[src/rtl/add_acc_stage_if.sv]
// rtl/add_acc_stage_if.sv - operand and result stream bundle for add_acc_stage
interface add_acc_stage_if #(
  parameter int DATA_WIDTH = 4
);
  logic [DATA_WIDTH-1:0] din_data;
  logic                  din_vld;
  logic                  din_rd;
  logic [DATA_WIDTH-1:0] dout_data;
  logic                  dout_ovf;
  logic                  dout_vld;
  logic                  dout_rd;

  // Producer of operands and consumer of results
  modport master (
    output din_data, din_vld, dout_rd,
    input  din_rd, dout_data, dout_ovf, dout_vld
  );

  // The accumulator stage itself
  modport slave (
    input  din_data, din_vld, dout_rd,
    output din_rd, dout_data, dout_ovf, dout_vld
  );
endinterface

[src/rtl/add_acc_stage.sv]
// rtl/add_acc_stage.sv - block accumulator (optional ADD_ACC_SATURATE_EN clamps on carry-out)
module add_acc_stage #(
  parameter int DATA_WIDTH = 4,
  parameter int BLOCK_LEN  = 4
) (
  input  logic            clk,
  input  logic            rst_n,
  input  logic            clr,
  add_acc_stage_if.slave  bus
);

  localparam int CNT_W = $clog2(BLOCK_LEN + 1);
  localparam logic [CNT_W-1:0] LAST_CNT = CNT_W'(BLOCK_LEN - 1);
  localparam logic [CNT_W-1:0] CNT_ONE  = CNT_W'(1);

  typedef enum logic {
    ST_ACC,
    ST_EMIT
  } state_t;

  state_t                state_q;
  state_t                state_d;
  logic [DATA_WIDTH-1:0] acc_q;
  logic                  ovf_q;
  logic [CNT_W-1:0]      cnt_q;
  logic [DATA_WIDTH-1:0] res_data_q;
  logic                  res_ovf_q;

  logic                  din_rd_c;
  logic                  dout_vld_c;
  logic                  accept;
  logic                  xfer;
  logic                  last;
  logic [DATA_WIDTH-1:0] sum;
  logic                  co;
  logic [DATA_WIDTH-1:0] acc_nxt;
  logic                  ovf_nxt;

  assign last = (cnt_q == LAST_CNT);

  // Ripple-carry chain: acc + din + 0, one full adder per bit
  always_comb begin
    logic c;
    c   = 1'b0;
    sum = '0;
    for (int i = 0; i < DATA_WIDTH; i++) begin
      sum[i] = acc_q[i] ^ bus.din_data[i] ^ c;
      c      = (acc_q[i] & bus.din_data[i]) | (c & (acc_q[i] ^ bus.din_data[i]));
    end
    co = c;
  end

  // Accumulator update: wrap by default, clamp to all-ones on carry when saturating
  always_comb begin
`ifdef ADD_ACC_SATURATE_EN
    acc_nxt = co ? {DATA_WIDTH{1'b1}} : sum;
`else
    acc_nxt = sum;
`endif
    ovf_nxt = ovf_q | co;
  end

  // State register
  always_ff @(posedge clk or negedge rst_n) begin
    if (!rst_n) begin
      state_q <= ST_ACC;
    end else begin
      state_q <= state_d;
    end
  end

  // Next state and handshake outputs; clr overrides everything
  always_comb begin
    state_d    = state_q;
    din_rd_c   = 1'b0;
    dout_vld_c = 1'b0;
    accept     = 1'b0;
    xfer       = 1'b0;
    case (state_q)
      ST_ACC: begin
        din_rd_c = rst_n & ~clr;
        accept   = bus.din_vld & din_rd_c;
        if (accept && last) begin
          state_d = ST_EMIT;
        end
      end
      ST_EMIT: begin
        dout_vld_c = 1'b1;
        xfer       = bus.dout_rd & ~clr;
        if (xfer) begin
          state_d = ST_ACC;
        end
      end
      default: state_d = ST_ACC;
    endcase
    if (clr) begin
      state_d = ST_ACC;
    end
  end

  // Running sum, sticky overflow, sample count and the held block result
  always_ff @(posedge clk or negedge rst_n) begin
    if (!rst_n) begin
      acc_q      <= '0;
      ovf_q      <= 1'b0;
      cnt_q      <= '0;
      res_data_q <= '0;
      res_ovf_q  <= 1'b0;
    end else if (clr) begin
      acc_q <= '0;
      ovf_q <= 1'b0;
      cnt_q <= '0;
    end else if (accept) begin
      acc_q <= acc_nxt;
      ovf_q <= ovf_nxt;
      if (last) begin
        cnt_q      <= '0;
        res_data_q <= acc_nxt;
        res_ovf_q  <= ovf_nxt;
      end else begin
        cnt_q <= cnt_q + CNT_ONE;
      end
    end else if (xfer) begin
      acc_q <= '0;
      ovf_q <= 1'b0;
    end
  end

  assign bus.din_rd    = din_rd_c;
  assign bus.dout_vld  = dout_vld_c;
  assign bus.dout_data = res_data_q;
  assign bus.dout_ovf  = res_ovf_q;

endmodule

[src/flat_wrapper.sv]
// flat-port wrapper written by rule: the top's interface ports become plain ports
module add_acc_stage_flat 
#(
  parameter int DATA_WIDTH = 4,
  parameter int BLOCK_LEN  = 4
)
  (clk, rst_n, clr, bus_din_data, bus_din_vld, bus_dout_rd, bus_din_rd, bus_dout_data, bus_dout_ovf, bus_dout_vld);
  add_acc_stage_if #(.DATA_WIDTH(DATA_WIDTH)) bus_i ();
  input  logic clk;
  input  logic rst_n;
  input  logic clr;
  input wire logic [$bits(bus_i.din_data)-1:0] bus_din_data;
  input wire logic [$bits(bus_i.din_vld)-1:0] bus_din_vld;
  input wire logic [$bits(bus_i.dout_rd)-1:0] bus_dout_rd;
  output wire logic [$bits(bus_i.din_rd)-1:0] bus_din_rd;
  output wire logic [$bits(bus_i.dout_data)-1:0] bus_dout_data;
  output wire logic [$bits(bus_i.dout_ovf)-1:0] bus_dout_ovf;
  output wire logic [$bits(bus_i.dout_vld)-1:0] bus_dout_vld;
  assign bus_i.din_data = bus_din_data;
  assign bus_i.din_vld = bus_din_vld;
  assign bus_i.dout_rd = bus_dout_rd;
  assign bus_din_rd = bus_i.din_rd;
  assign bus_dout_data = bus_i.dout_data;
  assign bus_dout_ovf = bus_i.dout_ovf;
  assign bus_dout_vld = bus_i.dout_vld;
  add_acc_stage #(.DATA_WIDTH(DATA_WIDTH), .BLOCK_LEN(BLOCK_LEN)) u_core (.clk(clk), .rst_n(rst_n), .clr(clr), .bus(bus_i));
endmodule
[config.mk]
export PLATFORM = asap7
export DESIGN_NAME = add_acc_stage_flat
export DESIGN_NICKNAME = d
export VERILOG_FILES = /design/src/rtl/add_acc_stage_if.sv /design/src/rtl/add_acc_stage.sv /design/src/flat_wrapper.sv
export SDC_FILE = /design/constraint.sdc
export NUM_CORES = 1
export LEC_CHECK = 0
export BUFFER_PORTS_ARGS = -buffer_cell BUFx2_ASAP7_75t_R
export CORE_MARGIN = 1
export CORE_UTILIZATION = 54
export CORNER = WC
export DETAILED_ROUTE_END_ITERATION = 7
export GPL_TIMING_DRIVEN = 0
export PLACE_DENSITY_LB_ADDON = 0.15
export SLEW_MARGIN = 20
export SYNTH_ARGS = -nofsm -noshare
export SYNTH_HDL_FRONTEND = slang
export SYNTH_SLANG_ARGS = --single-unit
export TNS_END_PERCENT = 1
[constraint.sdc]
# times in ps, capacitances in fF
create_clock -name clk -period 602 [get_ports clk]
set_input_delay 60.2 -clock clk [delete_from_list [all_inputs] [get_ports clk]]
set_output_delay 60.2 -clock clk [all_outputs]
set_load 5 [all_outputs]
==> metrics.log, run 1 <==
[metrics] post-synthesis xor/xnor area fraction: 0.05699
[metrics] drt initial violations: 19
[metrics] std cell rows: 16
[metrics] clock network latency to the later pin of the worst-skew pair: 63 ps
[metrics] number of instances resized during post-cts repair: 0
[metrics] core utilization of the finished layout: 0.7269
[metrics] M4 wire length: 15 um
[metrics] worst reg-to-reg setup slack: 105 ps
[metrics] slew at the pin with the worst max-slew slack: 127.6 ps
[metrics] clock slew seen by the registers of the worst setup and hold paths: 39 ps
[metrics] depth of the worst register-to-register path: 9
[metrics] Final Max Tran Viols: 0
[metrics] kind of critical path: reg2reg
[metrics] number of endpoints with negative hold slack in the final report: 0
[metrics] highest-count cells in the layout ignoring fill and taps: 19 x BUFx2, 15 x INVx1, 14 x DFFASRHQNx1, 14 x TIEHIx1, 5 x AND3x1
[metrics] library cell used as clock root buffer: BUFx2
[metrics] x dimension of the die: 6.565 um
[metrics] Inserted Clock Buffers: 3
[metrics] number of sinks on the clock net: 14
[metrics] core area: 19.60 sq um
[metrics] category of the worst setup path launch point: flip-flop
[metrics] area of the mapped netlist: 11.26 sq um
[metrics] Synth Area per Inst: 0.1585 sq um
[metrics] M3 WL post-DR: 84 um
[metrics] worst ir drop on vdd: 0.001143 V
[metrics] floorplan die area: 43.10 sq um
[metrics] sequential fraction of the synthesis area: 0.4715
[metrics] clock skew after layout: 5.042 ps
[metrics] share of post-route cells with drive strength above 1: 0.3689
[metrics] Overall Power: 0.03855 mW
[metrics] post-detailed-route count of antenna-violating nets: 0
[metrics] period utilisation layout: 0.8250
[metrics] First-pass DRT Iterations: 4
[metrics] All-Layer GR Usage: 0.05662
[metrics] Layout area overhead: 26.55%
[metrics] maximum number of pins on one net before global-route repair: 19
[metrics] commonest non-fill, non-tap cell in the layout: BUFx2
[metrics] post-route minimum period: 496.6 ps
[metrics] overflow left after global routing: 0
[metrics] Vias per Instance: 5.207
[metrics] Slew HR: 0.6012
[metrics] power density over cell area: 2706 nW/um^2
[metrics] Fin Hold WS: 4.725 ps
[metrics] final count of negative-setup-slack endpoints: 0
[metrics] Fmax: 2014 MHz
[metrics] post-synthesis share of cell area spent on and, or, nand and nor gates: 0.1788
[metrics] Post-CTS Repair Setup Buffers: 0
[metrics] clock tree from TritonCTS: built
[metrics] DP Wirelength: 137.9 um
[metrics] reg-to-reg critical path endpoint: u_core.bus.dout_data[3]
[metrics] wire length of the first global-routing pass: 298 um
[metrics] register bit total from synthesis: 14
[metrics] count of nets after finishing: 115
[metrics] Static Leakage: 134.6 nW
[metrics] distinct cell type count after synthesis: 26
[metrics] number of buffers added to fix hold violations after cts: 0
[metrics] Max FO, Critical Path: 4
[metrics] Yosys warnings: 1
[metrics] number of instances in the synthesized netlist: 71
[metrics] uppermost metal layer occupied by signal nets: M5
[metrics] outcome: finished, final reports clean
[metrics] final weighted congestion in routability-driven placement: 0.4875
[metrics] arithmetic-cell share of the synthesized area counting full adders, half adders and majority gates: 0.04793
[metrics] setup repair after global routing missed its margin: no
[metrics] number of levels the H-tree was split into: 1
[metrics] top-level I/O count: 16
[metrics] number of port buffers: 15
[metrics] buffers from clock root to sink, at most: 2
[metrics] routed wirelength normalized by instance count: 1.259 um
[metrics] Req. time, crit path: 637 ps
[metrics] number of diodes added for antenna fixing: 0
[metrics] starting density of the core: 0.5744
[metrics] total routed wirelength: 170 um
[metrics] vertical die dimension: 6.565 um
[metrics] total number of vias: 703
[metrics] residual DRC count: 0
[metrics] max capacitance violation total: 0
[metrics] origin of the critical flop-to-flop path: u_core.acc_q[0]
[metrics] M2 Routed Length: 59 um
[metrics] compound-gate portion of the synthesized area: 0.1710
[metrics] path category of the worst min-delay check: in2async
[metrics] Worst EP arrival: 531 ps
[metrics] main combinational cell family by area after synthesis: simple AND/OR/NAND/NOR gates
[metrics] Setup Total Neg Slack: 0 ps
[metrics] Setup crit end kind: flip-flop
[metrics] number of global-route vias before repair: 723
[flip-flops by register name (all words and copies together) (netlist names)]
register	flops
u_core.acc_q	4
u_core.bus.dout_data	4
u_core.cnt_q	3
u_core.bus.dout_ovf	1
u_core.ovf_q	1
u_core.state_q	1
[where the power goes]
| group | switching (mW) | leakage, nW | internal (mW) |
|---|---|---|---|
| clock | 0.00679 | 6.13 | 0.00834 |
| combinational | 0.00450 | 98.7 | 0.00343 |
| sequential | 0.000653 | 29.7 | 0.0147 |
[cell usage after synthesis (all sizes together)]
library cell  count  area (sq um)
XNOR2             4        0.6415
NAND3             1        0.2916
OR3               1       0.08748
AND4              1        0.1021
NOR3              1        0.1604
FA                2        0.4082
AND5              1        0.2916
INV              16        0.7144
AOI21             3        0.3499
AO32              1        0.1166
OA21              3        0.3062
OAI22             4        0.5832
OAI21             1        0.1166
AND3              5        0.4374
BUF               1       0.07290
NAND2             3        0.3208
AND2              3        0.3208
MAJ               1        0.1312
AO221             1        0.1604
DFFASRHQN        14         5.307
TIEHI             1       0.04374
AO21              3        0.2916
[worst max-delay path by stage]
stage,startpoint,depth (start not counted),endpoint,slack [ps]
2_1_floorplan,u_core.acc_q[0],9,u_core.bus.dout_data[3],130
4_1_cts,u_core.acc_q[0],9,u_core.bus.dout_data[3],104
3_3_place_gp,u_core.acc_q[0],9,u_core.bus.dout_data[3],117
6_report,u_core.acc_q[0],9,u_core.bus.dout_data[3],105
5_1_grt,u_core.acc_q[0],9,u_core.bus.dout_data[3],92
3_5_place_dp,u_core.acc_q[0],9,u_core.bus.dout_data[3],113
[metal layers]
layer	up-vias	track usage
M1	277	-
M2	377	0.1099
M3	36	0.1063
M4	13	0.03069
M5	0	0.03448
M6	0	0
M7	-	0
[stage by stage]
step | setup WS [ps] | cell area (sq um) | cells
6_report | 105.4 | 14.24 | 135
5_1_grt | 92.24 | 14.24 | 135
3_3_place_gp | 117.1 | 13.85 | 131
2_1_floorplan | 129.9 | 11.82 | 84
3_5_place_dp | 113.1 | 13.85 | 131
4_1_cts | 103.9 | 14.24 | 135
[worst max-delay path, cell delays in order (launching register included)]
cell and delay, ps:
DFFASRHQNx1 117, INVx1 21, AND2x2 36, FAx1 29
INVx1 27, FAx1 55, XNOR2x2 77, XNOR2x2 45
AND3x1 35, AO21x2 25
[logic make-up after synthesis]
kind of cell,after synthesis
simple gates,16
xor+xnor,4
fa+ha+maj,3
flops,14
compound gates,16
other cells,1
buf+inv,17
[area by class of cell]
type                    instances  area (sq um)
plain buffers                   1       0.07290
clock buffers                   4        0.3937
fillers                       111         5.351
inverters                      16        0.7144
multi-input cells              39         5.118
flip-flops and latches         14         5.307
well taps                      32        0.9331
tie cells                      14        0.6124
repair buffers                 15         1.094
(Power assumes the default switching activity.)
==> run 2, diff against run 1 <==
CORE_UTILIZATION = 49   (was 54)
clock period = 450 ps   (was 602 ps; I/O delays follow)
==> metrics.log, run 2 (same netlist as run 1, synthesis figures left out) <==
[metrics] buffers from clock root to sink, at most: 2 (unchanged)
[metrics] commonest non-fill, non-tap cell in the layout: BUFx2
[metrics] area of the multi-input gates: 5.118 sq um (unchanged)
[metrics] depth of the worst register-to-register path: 9 (unchanged)
[metrics] residual DRC count: 0 (unchanged)
[metrics] post-route minimum period: 447.4 ps (-49.20 ps)
[metrics] worst reg-to-reg setup slack: 3 ps (-103 ps)
[metrics] clock network latency to the later pin of the worst-skew pair: 62 ps (about the same)
[metrics] drt initial violations: 20 (+1)
[metrics] origin of the critical flop-to-flop path: u_core.acc_q[0]
[metrics] number of filler instances in the final layout: 125 (+13%)
[metrics] period utilisation layout: 0.9943 (+0.1693)
[metrics] final weighted congestion in routability-driven placement: 0.4852 (-0.47%)
[metrics] Worst EP arrival: 482 ps (-49 ps)
[metrics] highest-count cells in the layout ignoring fill and taps: 26 x BUFx2, 15 x INVx1, 14 x DFFASRHQNx1, 14 x TIEHIx1, 5 x AND3x1
[metrics] number of instances resized during post-cts repair: 0 (unchanged)
[metrics] Endpoint, Worst Hold: u_core.acc_q[0]
[metrics] core utilization of the finished layout: 0.6791 (-0.04779)
[metrics] total number of vias: 747 (+6.3%)
[metrics] clock tree from TritonCTS: built
[metrics] hold path startpoint: bus_din_data[0]
[metrics] wire length of the first global-routing pass: 295 um (-1.0%)
[metrics] clock slew seen by the registers of the worst setup and hold paths: 38 ps (about the same)
[metrics] vertical die dimension: 6.792 um (+3.5%)
[metrics] total routed wirelength: 175 um (+2.9%)
[metrics] Setup crit end kind: flip-flop
[metrics] Slew HR: 0.6042 (+0.002989)
[metrics] Fmax: 2235 MHz (+11%)
[metrics] floorplan die area: 46.13 sq um (+7.0%)
[metrics] std cell rows: 17 (+1)
[metrics] Req. time, crit path: 485 ps (-152 ps)
[metrics] placed insts: 133 (+1.5%)
[metrics] M4 wire length: 14 um (-6.7%)
[metrics] First-pass DRT Iterations: 2 (-2)
[metrics] count of nets after finishing: 122 (+6.1%)
[metrics] area occupied by registers: 5.307 sq um (unchanged)
[metrics] routed wirelength normalized by instance count: 1.215 um (-3.5%)
[metrics] Inserted Clock Buffers: 3 (unchanged)
[metrics] outcome: finished, final reports clean
[metrics] Final Max Tran Viols: 0 (unchanged)
[metrics] reg-to-reg critical path endpoint: u_core.bus.dout_data[3]
[metrics] x dimension of the die: 6.792 um (+3.5%)
[metrics] Vias per Instance: 5.188 (-0.38%)
[metrics] number of sinks on the clock net: 14 (unchanged)
[metrics] max capacitance violation total: 0 (unchanged)
[metrics] number of diodes added for antenna fixing: 0 (unchanged)
[metrics] share of post-route cells with drive strength above 1: 0.4091 (+0.04016)
[metrics] worst setup slack after placement: -40.77 ps (-153.9 ps)
[metrics] number of endpoints with negative hold slack in the final report: 0 (unchanged)
[metrics] final count of negative-setup-slack endpoints: 0 (unchanged)
[metrics] worst ir drop on vdd: 0.001749 V (+53%)
[metrics] Max FO, Critical Path: 2 (-2)
[metrics] M2 Routed Length: 65 um (+10%)
[metrics] DP Wirelength: 136.6 um (-0.94%)
[metrics] number of port buffers: 15 (unchanged)
[metrics] All-Layer GR Usage: 0.05250 (-0.004124)
[metrics] number of global-route vias before repair: 726 (+0.41%)
[metrics] slew at the pin with the worst max-slew slack: 126.7 ps (-0.9564 ps)
[metrics] setup repair after global routing missed its margin: yes
[metrics] M3 WL post-DR: 85 um (+1.2%)
[metrics] overflow left after global routing: 0 (unchanged)
[metrics] clock skew after layout: 4.466 ps (-0.5752 ps)
[metrics] Setup Total Neg Slack: 0 ps (unchanged)
[metrics] category of the worst setup path launch point: flip-flop
[metrics] starting density of the core: 0.5160 (-0.05836)
[metrics] Static Leakage: 142.6 nW (+6.0%)
[metrics] number of levels the H-tree was split into: 1 (unchanged)
[metrics] setup ws final: 2.560 ps (-102.8 ps)
[metrics] library cell used as clock root buffer: BUFx2
[metrics] maximum number of pins on one net before global-route repair: 19 (unchanged)
[metrics] number of cells traversed by the worst hold path: 3
[metrics] Layout area overhead: 31.60%
[metrics] post-detailed-route count of antenna-violating nets: 0 (unchanged)
[metrics] Non-Filler Instances: 144 (+6.7%)
[metrics] path category of the worst min-delay check: in2reg
[metrics] kind of critical path: reg2reg
[metrics] core area: 21.81 sq um (+11%)
[metrics] top-level I/O count: 16 (unchanged)
[metrics] power density over cell area: 3544 nW/um^2 (+31%)
==> run 2: cell count changes in the layout (fill, tap and decap cells not counted) <==
cell	delta
BUFx2	+7
==> run 2: worst max-delay path by stage <==
stage                    start                      end  cells after the start
4_1_cts        u_core.acc_q[0]  u_core.bus.dout_data[3]                      9
3_5_place_dp   u_core.acc_q[0]  u_core.bus.dout_data[3]                      9
2_1_floorplan  u_core.acc_q[0]  u_core.bus.dout_data[3]                      9
5_1_grt        u_core.acc_q[0]  u_core.bus.dout_data[3]                      9
3_3_place_gp   u_core.acc_q[0]  u_core.bus.dout_data[3]                      9
6_report       u_core.acc_q[0]  u_core.bus.dout_data[3]                      9
==> run 2: routing by layer <==
| layer | part of all wire | up-vias | global-route usage |
|---|---|---|---|
| M2 | 0.37 | 404 | 0.1127 |
| M6 | 0 | 0 | 0 |
| M4 | 0.080 | 15 | 0.02288 |
| M3 | 0.49 | 37 | 0.09891 |
| M5 | 0.057 | 0 | 0.02537 |
| M1 | - | 291 | - |
| M7 | 0 | - | 0 |
==> run 2: what timing repair did <==
action,CTS,global route
setup buffers,3,2
setup endpoints to repair,2,2
hold buffers,2,0
hold endpoints to repair,15,0
pin swaps,2,1
==> run 2: cell type report <==
cell class / count / share of cell area
tap: 34 / 0.06693
tie: 14 / 0.04134
buffer: 1 / 0.004921
inverter: 16 / 0.04823
sequential: 14 / 0.3583
clock buffer: 4 / 0.02657
timing repair buffer: 22 / 0.1083
multi-input combinational: 39 / 0.3455
==> run 2: critical path, stage by stage, from the launching register on <==
cell	delay, ps
DFFASRHQNx1	92
INVx1	15
AND2x2	33
FAx1	31
INVx1	28
FAx1	46
XNOR2x2	69
XNOR2x2	44
AND3x1	36
AO21x2	25
==> run 2: report_power, final <==
| group | internal [mW] | switching, mW |
|---|---|---|
| Combinational | 0.00538 | 0.00641 |
| Clock | 0.0111 | 0.00900 |
| Sequential | 0.0197 | 0.000734 |
==> run 2: per-stage QoR <==
| step | instance area (sq um) | hold slack [ps] | power, mW |
|---|---|---|---|
| 2_1_floorplan | 11.82 | 16.75 | 0.02889 |
| 3_3_place_gp | 13.91 | 68.91 | 0.03165 |
| 3_5_place_dp | 13.91 | 70.74 | 0.03183 |
| 4_1_cts | 14.67 | 14.39 | 0.05237 |
| 5_1_grt | 14.81 | 10.86 | 0.05453 |
| 6_report | 14.81 | 14.14 | 0.05250 |
==> run 3, diff against run 2 <==
RECOVER_POWER = 100   (was not set)
==> metrics.log, run 3 (same netlist as run 1, synthesis figures left out) <==
[metrics] commonest non-fill, non-tap cell in the layout: BUFx2
[metrics] top-level I/O count: 16 (unchanged)
[metrics] number of sinks on the clock net: 14 (unchanged)
[metrics] number of levels the H-tree was split into: 1 (unchanged)
[metrics] M2 Routed Length: 66 um (+1.5%)
[metrics] All-Layer GR Usage: 0.05250 (unchanged)
[metrics] starting density of the core: 0.5160 (unchanged)
[metrics] clock skew after layout: 4.632 ps (+0.1654 ps)
[metrics] Vias per Instance: 5.104 (-1.6%)
[metrics] routed wirelength normalized by instance count: 1.215 um (unchanged)
[metrics] Final Max Tran Viols: 0 (unchanged)
[metrics] M4 wire length: 13 um (-7.1%)
[metrics] worst ir drop on vdd: 0.001751 V (about the same)
[metrics] clock tree from TritonCTS: built
[metrics] highest-count cells in the layout ignoring fill and taps: 26 x BUFx2, 15 x INVx1, 14 x DFFASRHQNx1, 14 x TIEHIx1, 5 x AND3x1
[metrics] post-detailed-route count of antenna-violating nets: 0 (unchanged)
[metrics] final weighted congestion in routability-driven placement: 0.4852 (unchanged)
[metrics] Max FO, Critical Path: 2 (unchanged)
[metrics] number of global-route vias before repair: 726 (unchanged)
[metrics] post-route minimum period: 447.5 ps (+0.02004 ps)
[metrics] switching component of the power: 0.01612 mW (-0.19%)
[metrics] Fin Hold WS: 10.39 ps (-3.749 ps)
[metrics] clock slew seen by the registers of the worst setup and hold paths: 39 ps (about the same)
[metrics] clock network latency to the later pin of the worst-skew pair: 63 ps (about the same)
[metrics] depth of the worst register-to-register path: 9 (unchanged)
[metrics] number of diodes added for antenna fixing: 0 (unchanged)
[metrics] worst setup slack after placement: -40.77 ps (unchanged)
[metrics] Req. time, crit path: 485 ps (about the same)
[metrics] number of filler instances in the final layout: 125 (unchanged)
[metrics] outcome: finished, final reports clean
[metrics] kind of critical path: reg2reg
[metrics] total routed wirelength: 175 um (unchanged)
[metrics] floorplan die area: 46.13 sq um (unchanged)
[metrics] Setup Total Neg Slack: 0 ps (unchanged)
[metrics] path category of the worst min-delay check: in2async
[metrics] overflow left after global routing: 0 (unchanged)
[metrics] M3 WL post-DR: 84 um (-1.2%)
[metrics] x dimension of the die: 6.792 um (unchanged)
[metrics] count of nets after finishing: 122 (unchanged)
[metrics] max capacitance violation total: 0 (unchanged)
[metrics] total number of vias: 735 (-1.6%)
[metrics] setup ws final: 2.540 ps (-0.02004 ps)
[metrics] Fmax: 2235 MHz (about the same)
[metrics] Slew HR: 0.5364 (-0.06772)
[metrics] wire length of the first global-routing pass: 295 um (unchanged)
[metrics] vertical die dimension: 6.792 um (unchanged)
[metrics] library cell used as clock root buffer: BUFx2
[metrics] final count of negative-setup-slack endpoints: 0 (unchanged)
[metrics] residual DRC count: 0 (unchanged)
[metrics] drt initial violations: 16 (-20%)
[metrics] switching share of total power: 0.3075 (about the same)
[metrics] std cell rows: 17 (unchanged)
[metrics] category of the worst setup path launch point: flip-flop
[metrics] buffers from clock root to sink, at most: 2 (unchanged)
[metrics] Clock power frac: 0.387 (+0.003)
[metrics] number of endpoints with negative hold slack in the final report: 0 (unchanged)
[metrics] Worst EP arrival: 483 ps (about the same)
[metrics] part of the power in registers: 0.390 (about the same)
[metrics] number of instances resized during post-cts repair: 0 (unchanged)
[metrics] Setup crit end kind: flip-flop
[metrics] Static Leakage: 141.9 nW (-0.49%)
[metrics] power density over cell area: 3570 nW/um^2 (+0.74%)
[metrics] First-pass DRT Iterations: 3 (+1)
[metrics] Layout area overhead: 30.44%
[metrics] setup repair after global routing missed its margin: yes
[metrics] period utilisation layout: 0.9944 (about the same)
[metrics] DP Wirelength: 136.6 um (unchanged)
[metrics] maximum number of pins on one net before global-route repair: 19 (unchanged)
[metrics] logic gate share of total power: 0.223 (-0.004)
[metrics] uppermost metal layer occupied by signal nets: M5
[metrics] Inserted Clock Buffers: 3 (unchanged)
[metrics] Int Pwr: 0.03616 mW (-0.13%)
[metrics] core area: 21.81 sq um (unchanged)
[metrics] number of port buffers: 15 (unchanged)
[metrics] slew at the pin with the worst max-slew slack: 148.3 ps (+21.67 ps)
[metrics] share of post-route cells with drive strength above 1: 0.4000 (-0.009091)
run 3: changes by cell type in the layout (fill, tap and decap cells not counted):
cell	before	now
NAND3x1	0	1
NAND3x2	1	0
run 3: timing repair:
action                                 CTS  global route
pin swaps                                2             1
endpoints found under the hold margin   15             0
setup endpoints to repair                2             2
hold buffers                             2             0
setup buffers                            3             2
run 3: path summary, 6_finish.rpt:
path	startpoint	endpoint	slack, ps
worst max-delay path	u_core.acc_q[0]	u_core.bus.dout_data[3]	3
worst min register to register	u_core.bus.dout_data[1]	u_core.bus.dout_data[1]	83
worst min-delay path	rst_n	u_core.acc_q[2]	10
min in group clk	bus_din_data[0]	u_core.acc_q[0]	13
worst max register to register	u_core.acc_q[0]	u_core.bus.dout_data[3]	3
max in group asynchronous	rst_n	u_core.bus.dout_data[2]	405
run 3: final cells by class:
class	count	area, sq um	area share
sequential	14	5.307	0.3615
inverter	16	0.7144	0.04866
clock buffer	4	0.3937	0.02681
buffer	1	0.07290	0.004965
tap	34	0.9914	0.06753
tie	14	0.6124	0.04171
multi-input combinational	39	4.986	0.3396
timing repair buffer	22	1.604	0.1092
run 3: metal layers:
layer	vias up	GRT usage
M1	292	-
M2	393	0.1127
M3	35	0.09891
M4	15	0.02288
M5	0	0.02537
M6	0	0
M7	-	0
run 3: power by group through the flow:
stage	registers, mW	clock network, mW	logic [mW]
6_report	0.0204	0.0203	0.0117
5_1_grt	0.0205	0.0216	0.0123
4_1_cts	0.0204	0.0203	0.0116
3_5_place_dp	0.0211	0	0.0107
3_3_place_gp	0.0211	0	0.0105
2_1_floorplan	0.0210	0	0.00786
run 3: worst max-delay path, cell delays in order (launching register included):
cell and delay (ps):
DFFASRHQNx1 93, INVx1 15, AND2x2 33, FAx1 31, INVx1 28, FAx1 46
XNOR2x2 69, XNOR2x2 44, AND3x1 36, AO21x2 25
run 3: per-stage QoR:
stage	cell area, sq um	utilization	instances	total power, mW
after CTS	14.67	0.6725	142	0.05237
after floorplan	11.82	-	84	0.02889
final	14.68	0.6731	144	0.05242
after detailed placement	13.91	0.6377	133	0.03183
after global routing	14.68	0.6731	144	0.05433
after global placement	13.91	0.6377	133	0.03165
